## src/rtl/i2c_pkg.sv

```systemverilog
// Shared I2C definitions: capture-record field offsets and bus-FSM state encodings.
package i2c_pkg;

  localparam int unsigned START_BIT = 9;
  localparam int unsigned ACK_BIT   = 8;
  localparam int unsigned REC_W     = 10;

  typedef enum logic [1:0] {
    ST_INIT      = 2'd0,
    ST_IDLE      = 2'd1,
    ST_BIT_WAIT  = 2'd2,
    ST_BYTE_DONE = 2'd3
  } i2c_state_t;

endpackage

```

## src/rtl/sync_fifo.sv

```systemverilog
// First-word-fall-through synchronous FIFO with drop-on-full and a same-cycle drop indication.
module sync_fifo #(
  parameter int unsigned WIDTH = 10,
  parameter int unsigned DEPTH = 16
) (
  input  logic                     clk,
  input  logic                     rst_n,
  input  logic                     wr_en,
  input  logic [WIDTH-1:0]         wr_data,
  input  logic                     rd_en,
  output logic [WIDTH-1:0]         rd_data,
  output logic                     empty,
  output logic                     full,
  output logic [$clog2(DEPTH):0]   count,
  output logic                     drop
);

  localparam int unsigned AW = $clog2(DEPTH);
  localparam int unsigned CW = AW + 1;

  logic [WIDTH-1:0] mem [DEPTH];
  logic [AW-1:0]    wr_ptr;
  logic [AW-1:0]    rd_ptr;
  logic             do_wr;
  logic             do_rd;

  assign empty = (count == '0);
  assign full  = (count == CW'(DEPTH));
  assign do_rd = rd_en & ~empty;
  // A pop in the same cycle frees the slot, so a write into a full FIFO still lands.
  assign do_wr = wr_en & (~full | do_rd);
  assign drop  = wr_en & full & ~do_rd;
  assign rd_data = empty ? '0 : mem[rd_ptr];

  always_ff @(posedge clk) begin
    if (do_wr) mem[wr_ptr] <= wr_data;
  end

  always_ff @(posedge clk or negedge rst_n) begin
    if (!rst_n) begin
      wr_ptr <= '0;
      rd_ptr <= '0;
      count  <= '0;
    end else begin
      if (do_wr) wr_ptr <= wr_ptr + AW'(1);
      if (do_rd) rd_ptr <= rd_ptr + AW'(1);
      case ({do_wr, do_rd})
        2'b10:   count <= count + CW'(1);
        2'b01:   count <= count - CW'(1);
        default: count <= count;
      endcase
    end
  end

endmodule

```

## src/rtl/i2c_sniffer.sv

```systemverilog
// Passive I2C bus monitor: filters SCL/SDA, decodes START/STOP/bytes, raises an address
// trigger and captures {start_flag, ack_bit, data} records into a FIFO.
module i2c_sniffer
  import i2c_pkg::*;
#(
  parameter int unsigned FILT_LEN   = 3,
  parameter int unsigned FIFO_DEPTH = 16
) (
  input  logic                          sysclk,
  input  logic                          rst_n,
  input  logic                          scl_in,
  input  logic                          sda_in,
  input  logic                          match_en,
  input  logic [6:0]                    match_addr,
  input  logic                          match_rw,
  input  logic                          rd_en,
  output logic [9:0]                    rd_data,
  output logic                          fifo_empty,
  output logic                          fifo_full,
  output logic [$clog2(FIFO_DEPTH):0]   fifo_count,
  output logic                          sop,
  output logic                          eot,
  output logic                          trigger,
  output logic                          ovf,
  input  logic                          ovf_clr,
  output logic                          busy
);

  // Index 0 is SCL, index 1 is SDA.
  logic [1:0]      sync1;
  logic [1:0]      sync2;
  logic [1:0]      filt;
  logic [1:0]      filt_d;
  logic [1:0][3:0] fcnt;

  logic            scl_rise;
  logic            start_det;
  logic            stop_det;
  logic            sda_smp;

  i2c_state_t      state;
  logic [3:0]      bit_cnt;
  logic [7:0]      shreg;
  logic            start_flag;
  logic            ack_bit;
  logic            trig_armed;
  logic [7:0]      key;

  logic            push;
  logic [REC_W-1:0] push_rec;
  logic            fifo_drop;

  always_ff @(posedge sysclk or negedge rst_n) begin
    if (!rst_n) begin
      sync1  <= '1;
      sync2  <= '1;
      filt   <= '1;
      filt_d <= '1;
      fcnt   <= '0;
    end else begin
      sync1  <= {sda_in, scl_in};
      sync2  <= sync1;
      filt_d <= filt;
      for (int unsigned i = 0; i < 2; i++) begin
        if (sync2[i] == filt[i]) begin
          fcnt[i] <= '0;
        end else if (fcnt[i] == 4'(FILT_LEN - 1)) begin
          filt[i] <= sync2[i];
          fcnt[i] <= '0;
        end else begin
          fcnt[i] <= fcnt[i] + 4'd1;
        end
      end
    end
  end

  always_ff @(posedge sysclk or negedge rst_n) begin
    if (!rst_n) begin
      scl_rise  <= 1'b0;
      start_det <= 1'b0;
      stop_det  <= 1'b0;
      sda_smp   <= 1'b0;
    end else begin
      scl_rise  <= filt[0] & ~filt_d[0];
      start_det <= filt[0] & filt_d[0] & filt_d[1] & ~filt[1];
      stop_det  <= filt[0] & filt_d[0] & ~filt_d[1] & filt[1];
      sda_smp   <= filt[1];
    end
  end

  always_ff @(posedge sysclk or negedge rst_n) begin
    if (!rst_n) begin
      state      <= ST_INIT;
      bit_cnt    <= '0;
      shreg      <= '0;
      start_flag <= 1'b0;
      ack_bit    <= 1'b0;
      busy       <= 1'b0;
      sop        <= 1'b0;
      eot        <= 1'b0;
      trigger    <= 1'b0;
      trig_armed <= 1'b0;
      key        <= '0;
    end else begin
      sop     <= 1'b0;
      eot     <= 1'b0;
      trigger <= 1'b0;
      if (state == ST_INIT) begin
        if (filt[0] && filt[1]) state <= ST_IDLE;
      end else if (stop_det) begin
        state   <= ST_IDLE;
        bit_cnt <= '0;
        eot     <= 1'b1;
        busy    <= 1'b0;
      end else if (start_det) begin
        state      <= ST_BIT_WAIT;
        bit_cnt    <= '0;
        start_flag <= 1'b1;
        sop        <= 1'b1;
        busy       <= 1'b1;
        trig_armed <= match_en;
        key        <= {match_addr, match_rw};
      end else begin
        case (state)
          ST_BIT_WAIT: begin
            if (scl_rise) begin
              if (bit_cnt == 4'd8) begin
                ack_bit <= sda_smp;
                state   <= ST_BYTE_DONE;
              end else begin
                shreg   <= {shreg[6:0], sda_smp};
                bit_cnt <= bit_cnt + 4'd1;
                // Only the first byte after a START may trigger; disarm once it is complete.
                if (bit_cnt == 4'd7) begin
                  trig_armed <= 1'b0;
                  if (trig_armed && ({shreg[6:0], sda_smp} == key)) trigger <= 1'b1;
                end
              end
            end
          end
          ST_BYTE_DONE: begin
            start_flag <= 1'b0;
            bit_cnt    <= '0;
            state      <= ST_BIT_WAIT;
          end
          default: ;
        endcase
      end
    end
  end

  always_comb begin
    push_rec            = '0;
    push_rec[START_BIT] = start_flag;
    push_rec[ACK_BIT]   = ack_bit;
    push_rec[7:0]       = shreg;
    push                = (state == ST_BYTE_DONE);
  end

  sync_fifo #(
    .WIDTH (REC_W),
    .DEPTH (FIFO_DEPTH)
  ) u_fifo (
    .clk     (sysclk),
    .rst_n   (rst_n),
    .wr_en   (push),
    .wr_data (push_rec),
    .rd_en   (rd_en),
    .rd_data (rd_data),
    .empty   (fifo_empty),
    .full    (fifo_full),
    .count   (fifo_count),
    .drop    (fifo_drop)
  );

  // A drop in the same cycle as a clear leaves the flag set.
  always_ff @(posedge sysclk or negedge rst_n) begin
    if (!rst_n)         ovf <= 1'b0;
    else if (fifo_drop) ovf <= 1'b1;
    else if (ovf_clr)   ovf <= 1'b0;
  end

endmodule

```

## config.mk

```make
export PLATFORM = asap7
export DESIGN_NAME = i2c_sniffer
export DESIGN_NICKNAME = d
export VERILOG_FILES = /design/src/rtl/i2c_pkg.sv /design/src/rtl/sync_fifo.sv /design/src/rtl/i2c_sniffer.sv
export SDC_FILE = /design/constraint.sdc
export NUM_CORES = 1
export LEC_CHECK = 0
export BUFFER_PORTS_ARGS = -buffer_cell BUFx4_ASAP7_75t_R
export CAP_MARGIN = 10
export CORE_MARGIN = 3
export CORE_UTILIZATION = 35
export CORNER = BC
export CTS_CLUSTER_DIAMETER = 10
export DETAILED_ROUTE_END_ITERATION = 6
export REMOVE_ABC_BUFFERS = 1
export SLEW_MARGIN = 20
export SYNTH_ARGS = -nofsm -noshare
export SYNTH_HDL_FRONTEND = slang
export SYNTH_HIERARCHICAL = 1
export SYNTH_MINIMUM_KEEP_SIZE = 0
export SYNTH_SLANG_ARGS = --single-unit
```

## constraint.sdc

```tcl
# times in ps, capacitances in fF
create_clock -name sysclk -period 750 [get_ports sysclk]
set_input_delay 112.5 -clock sysclk [delete_from_list [all_inputs] [get_ports sysclk]]
set_output_delay 112.5 -clock sysclk [all_outputs]
set_load 2 [all_outputs]
```

==> results of run 1 <==
## worst max-delay path: cells and delay by family (launching register included)
family	cells	cell delay [ps]
buffers and inverters	4	119
and+or+nand+nor	1	21
AOI/OAI and AO/OA	3	46
DFF	1	88
## path summary, 6_finish.rpt
path	end	depth (start not counted)	start	slack [ps]
setup / recovery	rd_data[9]	8	u_fifo/rd_ptr[0]	265
hold / removal	sync2[0]	1	sync1[0]	31
setup reg to reg	u_fifo/count[3]	10	state[1]	387
hold reg to reg	sync2[0]	1	sync1[0]	31
max in group asynchronous	filt[1]	1	rst_n	624
min in group asynchronous	u_fifo/count[0]	1	rst_n	54
## cells by family (layout without fill, tap and decap cells)
| kind of cell | after synthesis | after routing | share of synthesized area (%) |
|---|---|---|---|
| and+or+nand+nor | 377 | 377 | 22.29 |
| AOI/OAI and AO/OA | 348 | 348 | 22.36 |
| DFF | 223 | 223 | 46.55 |
| buffers and inverters | 137 | 144 | 6.341 |
| xor gates and xnor gates | 20 | 20 | 2.126 |
| adders and majority gates | 2 | 2 | 0.2694 |
| other | 2 | 63 | 0.05773 |
## placed cells by master, fill, tap and decap left out, types with 3 or more instances in the layout
cell         synthesis  routed
NAND2x1             10      10
AOI21x1             16      16
DFFASRHQNx1         63      63
BUFx4f               1       9
BUFx2               59       6
OAI21x1              5       5
OR5x1                3       3
TIEHIx1              2      63
AO21x1             260     260
AOI22x1             20      20
XOR2x2               6       6
INVx3                3       6
AOI211x1             3       3
XNOR2x2             13      13
INVx1               53      53
BUFx4                0      39
AND4x1              24      24
OR3x1               14      14
OA21x2              16      16
AND3x1              32      32
BUFx8                0      24
OR4x1                3       3
AO22x1              20      20
NOR2x1             186     186
OA211x2              4       4
DFFHQNx1           160     160
AND2x2              97      97
## power groups by stage
stage          sequential (mW)  combinational (mW)  clock [mW]
3_3_place_gp             0.979               0.999           0
5_1_grt                  0.979                1.06       0.396
4_1_cts                  0.966                1.01       0.381
2_1_floorplan            0.970               0.830           0
6_report                 0.965                1.01       0.375
3_5_place_dp             0.978                1.00           0
## flip-flops by register name, indices dropped and copies added (netlist names), 4 cells and up
register and count:
u_fifo/rd_ptr 4, fcnt 8, bit_cnt 4, u_fifo/count 5
shreg 8, u_fifo/wr_ptr 4, key 8, u_fifo/mem 160
## through the flow
| step | hold slack (ps) | utilization [%] |
|---|---|---|
| 5_1_grt | 33.78 | 38.23 |
| 3_3_place_gp | 31.12 | 36.51 |
| 3_5_place_dp | 31.30 | 36.51 |
| 6_report | 31.45 | 38.23 |
| 4_1_cts | 31.47 | 38.08 |
| 2_1_floorplan | 30.83 | - |
## cell type report
type	instances	area, sq um
Timing Repair Buffer	39	4.403
Sequential cell	223	70.54
Tap cell	152	4.432
Clock buffer	44	6.313
Clock inverter	5	0.3645
Multi-Input combinational cell	747	71.30
Fill cell	2047	262.8
Tie cell	63	2.756
Inverter	56	2.552
## routing by layer
metal	routed length (um)	GRT usage (%)
M7	0	0
M3	1377	9.309
M2	1300	11.54
M6	0	0
M5	88	1.174
M4	227	1.525
==> summary.txt, run 1 <==
Run status
  – Status: finished clean

Clock network
  – Clk root buf: BUFx4
  – Cts bufs inserted: 27
  – Sink Count: 223
  – Clock-pin transition on the worst setup and hold timing paths: 12 ps
  – CTS max path bufs: 3
  – Total setup buffers inserted after CTS: 0
  – Post_cts resized: 0
  – H-tree depth: 1
  – CTS tree: done
  – Hold_buf cts: 0
  – Worst-Skew Late Latency: 75 ps

Synth
  – Unique masters post-synth: 36
  – Area leader, netlist: DFFHQNx1
  – Sequential cell area fraction in the yosys report: 46.55%
  – Synth Area per Inst: 0.1366 sq um
  – List of most frequent post-synthesis cells: 260 x AO21x1, 186 x NOR2x1, 160 x DFFHQNx1
  – Synthesized cell area: 151.5 sq um
  – Synth area leaders: DFFHQNx1 31%, DFFASRHQNx1 16%, AO21x1 15%, NOR2x1 11%, AND2x2 5.6%
  – Yosys synthesis warning count: 33
  – Ys flop type: DFFHQNx1
  – Synth top area share: 30.79%
  – Most common cell in the synthesized netlist: AO21x1
  – Async SR Flop Fraction: 28.25%
  – Flops & latches, synth: 223
  – Cells after Synth: 1109

Layout
  – Layout cell share with drive strength beyond 1: 19.71%
  – Nets@finish: 1174
  – Non-Filler Instances: 1329
  – Layout area overhead: 7.341%
  – Fin area: 162.7 sq um
  – Antenna cells: 0

STA
  – Fin Clk Skew: 6.146 ps
  – Slew Limit Fails: 0
  – Final Hold Vio Count: 0
  – Setup ws final: 265.3 ps
  – Setup TNS: 0 ps
  – Unrepaired setup endpoints after global routing: false
  – Final setup viols: 0
  – Relative slew margins: 43.40%
  – Slew @ Worst Pin: 181.1 ps
  – Upper clock frequency limit: 2.063 GHz
  – Tcrit/Tclk final: 64.63%
  – Final min period: 484.7 ps

Pwr
  – Logic pwr share: 43.0%
  – Total power: 2.351 mW
  – Psw: 0.8226 mW
  – Sequential power share: 41.0%
  – Internal power: 1.529 mW
  – Leak Pwr: 92.30 nW
  – PwrDens: 14460 nW/um^2
  – VDD IR max: 3.624 mV
  – Clock network fraction of total power: 16.0%
  – Sw Ratio: 34.98%

Critical path
  – CP cell instances: INVx2 -> BUFx16f -> BUFx16f -> AO21x1 -> AOI22x1 -> AND3x1 -> AO21x1 -> BUFx4
  – Crit path DAT: 372 ps
  – CP Launch Type: register
  – Max stage delay on crit path: 88 ps
  – CP Capture Type: output port
  – Slowest CP cell: DFFASRHQNx1
  – Largest fanout on the critical path: 36
  – WS Path Type: register to output port
  – CP Data Required Time: 638 ps

Flow run
  – Total of max-cap violations: 0

Floorplanning
  – Row count: 76
  – Initial core utilization: 35.61%
  – Core ar.: 425.5 sq um
  – Die Area: 718.6 sq um
  – Die Y-Extent: 26.81 um
  – Chip width: 26.81 um
  – IO Count: 37

Placed design
  – I/O Buffers: 36
  – GP Congestion: 0.5361
  – DP Wirelength: 1.884 mm
  – Placed inst area: 155.3 sq um
  – Post-Place Cells: 1278
  – Pre-CTS setup slack: 319.2 ps

Detailed routing
  – Antenna viol nets, final: 0
  – Vias/cell: 7.027
  – Iter 0 DRT Violations: 214
  – Drt first pass iters: 4
  – Remaining DRCs: 0
  – DR vias: 9339
  – Wire length per cell: 2.253 um
  – Drt total wl: 2.994 mm

GRT
  – Largest net degree at the start of global routing: 83
  – Vias in the first global route: 8572
  – Grt total ovfl: 0
  – First-pass GRT wire length: 4.626 mm
  – Tot GR Track Use: 4.848%

Hold path
  – Worst min path class: register to register
Note: power is estimated with default switching activity, not from simulation.
==> run 2: changes to the inputs <==
- clock period: 750 -> 469 ps (I/O delays scaled with it)
==> summary.txt, run 2 (same netlist as run 1, synthesis figures left out) <==
Layout
  – Layout cell share with drive strength beyond 1: 19.86%
  – Largest Register: u_fifo/mem
  – Commonest non-fill, non-tap cell in the layout: AO21x1
  – Max reg flops: 160
  – Commonest non-fill, non-tap cells in the layout: 260 x AO21x1, 186 x NOR2x1, 160 x DFFHQNx1
  – Nets@finish: 1175
  – Finished Core Util: 38.30%
  – Fillers: 2047
  – Layout area overhead: 7.553%
  – Antenna cells: 0

Detailed routing
  – Remaining DRCs: 0
  – Iter 0 DRT Violations: 220
  – M3 wire length: 1.484 mm
  – Wire length per cell: 2.281 um
  – Drt first pass iters: 4
  – Antenna viol nets, final: 0
  – M4 routed WL: 236 um
  – M2 WL: 1.241 mm
  – Drt total wl: 3.034 mm
  – Vias/cell: 7.196
  – DR vias: 9571

Floorplanning
  – Initial core utilization: 35.61%
  – Core ar.: 425.5 sq um
  – Chip width: 26.81 um
  – Die Area: 718.6 sq um
  – Die Y-Extent: 26.81 um
  – Row count: 76
  – IO Count: 37

GRT
  – Tot GR Track Use: 4.917%
  – First-pass GRT wire length: 4.693 mm
  – Grt total ovfl: 0
  – Vias in the first global route: 8678
  – Largest net degree at the start of global routing: 82

Clock network
  – Sink Count: 223
  – CTS tree: done
  – Worst-Skew Late Latency: 74 ps
  – CTS max path bufs: 3
  – Cts bufs inserted: 26
  – H-tree depth: 1
  – Clk root buf: BUFx4
  – Post_cts resized: 0
  – Clock-pin transition on the worst setup and hold timing paths: 12 ps

STA
  – Unrepaired setup endpoints after global routing: false
  – Slew Limit Fails: 0
  – Hold slack: 7.989 ps
  – Slew @ Worst Pin: 183.1 ps
  – Final Hold Vio Count: 0
  – Relative slew margins: 42.80%
  – Fin Clk Skew: 5.713 ps
  – Final setup viols: 0
  – Final min period: 389.9 ps
  – Setup TNS: 0 ps
  – Upper clock frequency limit: 2.565 GHz
  – Tcrit/Tclk final: 83.13%

Pwr
  – Leak Pwr: 92.65 nW
  – Total power: 3.803 mW
  – VDD IR max: 4.558 mV
  – PwrDens: 23330 nW/um^2

Critical path
  – Crit path DAT: 320 ps
  – CP Capture Type: output port
  – WS Path Type: register to output port
  – CP Data Required Time: 399 ps
  – Largest fanout on the critical path: 81
  – CP Launch Type: register

Flow run
  – Total of max-cap violations: 0

Placed design
  – DP Wirelength: 1.855 mm
  – GP Congestion: 0.5327
  – I/O Buffers: 36

Hold path
  – Worst min path class: input pin to asynchronous set/reset pin

Run status
  – Status: finished clean
[run 2: changes by cell type in the layout (fill, tap and decap cells not counted), sizes merged]
cell,change
BUF,+4
INV,-3
[run 2: metrics by stage]
stage / instance area (sq um) / setup WS [ps] / instances
floorplan: 147.1 / -75.43 / 1089
global placement: 155.6 / 138.7 / 1280
detailed placement: 155.6 / 132.9 / 1280
CTS: 163.0 / 78.52 / 1330
global route: 163.0 / 64.88 / 1330
finish: 163.0 / 79.14 / 1330
[run 2: final timing paths]
path / start / end / slack (ps) / cells past startpoint
setup / recovery: u_fifo/rd_ptr[0] / rd_data[1] / 79 / 7
hold / removal: rst_n / u_fifo/count[0] / 8 / 1
setup reg to reg: u_fifo/count[2] / u_fifo/count[3] / 127 / 12
hold reg to reg: sync1[1] / sync2[1] / 29 / 1
max in group asynchronous: rst_n / filt[1] / 384 / 1
min in group sysclk: scl_in / sync1[0] / 13 / 2
[run 2: repair_timing]
action,CTS,global route
hold buffers,2,0
setup buffers,0,0
endpoints found under the hold margin,2,0
[run 2: layout make-up]
class | count | area (sq um) | share of cell area, %
Clock buffer | 46 | 7.115 | 4.366
Clock inverter | 2 | 0.1458 | 0.08946
Inverter | 56 | 2.552 | 1.566
Multi-Input combinational cell | 747 | 71.30 | 43.75
Sequential cell | 223 | 70.54 | 43.28
Tap cell | 152 | 4.432 | 2.720
Tie cell | 63 | 2.756 | 1.691
Timing Repair Buffer | 41 | 4.141 | 2.541
[run 2: worst max-delay path: stages, from the launching register on]
cell,delay [ps]
DFFASRHQNx1,46
BUFx3,55
AND2x2,37
AO21x1,18
AOI22x1,14
AND3x1,22
AO21x1,12
BUFx4,19
[run 2: layer usage]
metal,up-vias,track usage (%),part of all wire (%)
M4,59,1.330,7.8
M6,0,0,0
M5,0,0.9953,2.3
M3,383,10.08,49
M7,-,0,0
M2,5373,11.32,41
M1,3756,-,-
[run 2: power by group]
group	switching (mW)	internal, mW
registers	0.264	1.26
clock network	0.265	0.382
logic	0.792	0.837
total	1.32	2.48
==> run 3: changes to the inputs <==
- clock period: 469 -> 320 ps (I/O delays scaled with it)
==> summary.txt, run 3 (same netlist as run 1, synthesis figures left out) <==
Detailed routing
  – Antenna viol nets, final: 0
  – Drt total wl: 3.136 mm
  – Drt first pass iters: 2
  – Iter 0 DRT Violations: 179
  – M2 WL: 1.326 mm
  – M4 routed WL: 241 um
  – Vias/cell: 6.974
  – M3 wire length: 1.502 mm
  – DR vias: 9694
  – Wire length per cell: 2.256 um
  – Remaining DRCs: 0

STA
  – Slew @ Worst Pin: 151.3 ps
  – Unrepaired setup endpoints after global routing: true
  – Setup TNS: 0 ps
  – Tcrit/Tclk final: 98.59%
  – Hold slack: 5.568 ps
  – Final Hold Vio Count: 0
  – Final setup viols: 0
  – Relative slew margins: 52.73%
  – Setup ws final: 4.515 ps
  – Slew Limit Fails: 0
  – Final min period: 315.5 ps
  – Fin Clk Skew: 6.602 ps
  – Upper clock frequency limit: 3.170 GHz

Pwr
  – Total power: 5.821 mW
  – VDD IR max: 7.063 mV
  – PwrDens: 34060 nW/um^2
  – Leak Pwr: 100.2 nW

Clock network
  – Sink Count: 223
  – Clock-pin transition on the worst setup and hold timing paths: 12 ps
  – Cts bufs inserted: 27
  – CTS tree: done
  – Worst-Skew Late Latency: 74 ps
  – CTS max path bufs: 3
  – H-tree depth: 1
  – Clk root buf: BUFx4

Floorplanning
  – Die Y-Extent: 26.81 um
  – Initial core utilization: 35.61%
  – Die Area: 718.6 sq um
  – Core ar.: 425.5 sq um
  – Chip width: 26.81 um
  – IO Count: 37
  – Row count: 76

Layout
  – Nets@finish: 1235
  – Fillers: 1994
  – Largest Register: u_fifo/mem
  – Commonest non-fill, non-tap cells in the layout: 260 x AO21x1, 183 x NOR2x1, 160 x DFFHQNx1
  – Layout area overhead: 12.80%
  – Max reg flops: 160
  – Antenna cells: 0
  – Layout cell share with drive strength beyond 1: 24.72%
  – Commonest non-fill, non-tap cell in the layout: AO21x1
  – Fin area: 170.9 sq um

Flow run
  – Total of max-cap violations: 0

Critical path
  – WS Path Type: register to output port
  – Largest fanout on the critical path: 10
  – CP Data Required Time: 272 ps
  – Crit path DAT: 267 ps
  – CP Launch Type: register
  – CP Capture Type: output port

GRT
  – First-pass GRT wire length: 4.744 mm
  – Vias in the first global route: 8685
  – Largest net degree at the start of global routing: 64
  – Grt total ovfl: 0
  – Tot GR Track Use: 4.956%

Hold path
  – Worst min path class: input pin to register

Run status
  – Status: finished clean

Placed design
  – Placed inst area: 157.6 sq um
  – Pre-CTS setup slack: 14.42 ps
  – I/O Buffers: 36
  – DP Wirelength: 1.887 mm
  – GP Congestion: 0.5235
==> run 3: final timing paths <==
| check | start | endpoint | slack [ps] | cells past startpoint |
|---|---|---|---|---|
| worst max-delay path | u_fifo/rd_ptr[0] | rd_data[1] | 5 | 8 |
| worst min-delay path | ovf_clr | ovf | 6 | 4 |
| worst max register to register | u_fifo/count[3] | u_fifo/count[3] | 15 | 12 |
| worst min register to register | sync1[1] | sync2[1] | 32 | 1 |
| max in group asynchronous | rst_n | filt[1] | 230 | 3 |
| min in group asynchronous | rst_n | u_fifo/count[2] | 12 | 3 |
==> run 3: critical path: stages (launching register included) <==
cell	delay [ps]
DFFASRHQNx1	54
BUFx3	24
BUFx6f	17
AND2x2	16
AO21x1	15
AO22x2	20
NOR2x1	12
AO21x1	15
BUFx4	18
==> run 3: per-stage QoR <==
| step | utilization, % | std cells |
|---|---|---|
| 2_1_floorplan | - | 1089 |
| 3_3_place_gp | 37.03 | 1300 |
| 3_5_place_dp | 37.03 | 1300 |
| 4_1_cts | 39.29 | 1371 |
| 5_1_grt | 40.17 | 1390 |
| 6_report | 40.17 | 1390 |
==> run 3: layer usage <==
layer,up-vias,GRT usage [%],share of wire [%]
M7,-,0,0
M6,0,0,0
M5,0,0.9250,2.1
M4,56,1.298,7.7
M3,383,10.02,48
M2,5379,11.68,42
M1,3876,-,-
==> run 3: layout make-up <==
cell class,instances,area [sq um],share of cell area [%]
repair buffers,99,10.86,6.355
repair inverters,1,0.08748,0.05118
clock inverters,2,0.4228,0.2474
flip-flops and latches,223,70.54,41.27
clock buffers,47,6.794,3.975
inverters,56,2.610,1.527
multi-input cells,747,72.42,42.37
well taps,152,4.432,2.593
tie cells,63,2.756,1.612
==> run 3: repair_timing <==
action	CTS	global route
hold buffers	17	4
setup buffers	3	8
endpoints found under the hold margin	25	6
gates cloned	2	7
setup endpoints to repair	10	11
pin swaps	0	19
gates resized for setup	17	49
==> run 3: power by group <==
group          total [mW]  switching (mW)  internal, mW
clock               0.912           0.384         0.529
combinational        2.69            1.27          1.41
sequential           2.22           0.372          1.85
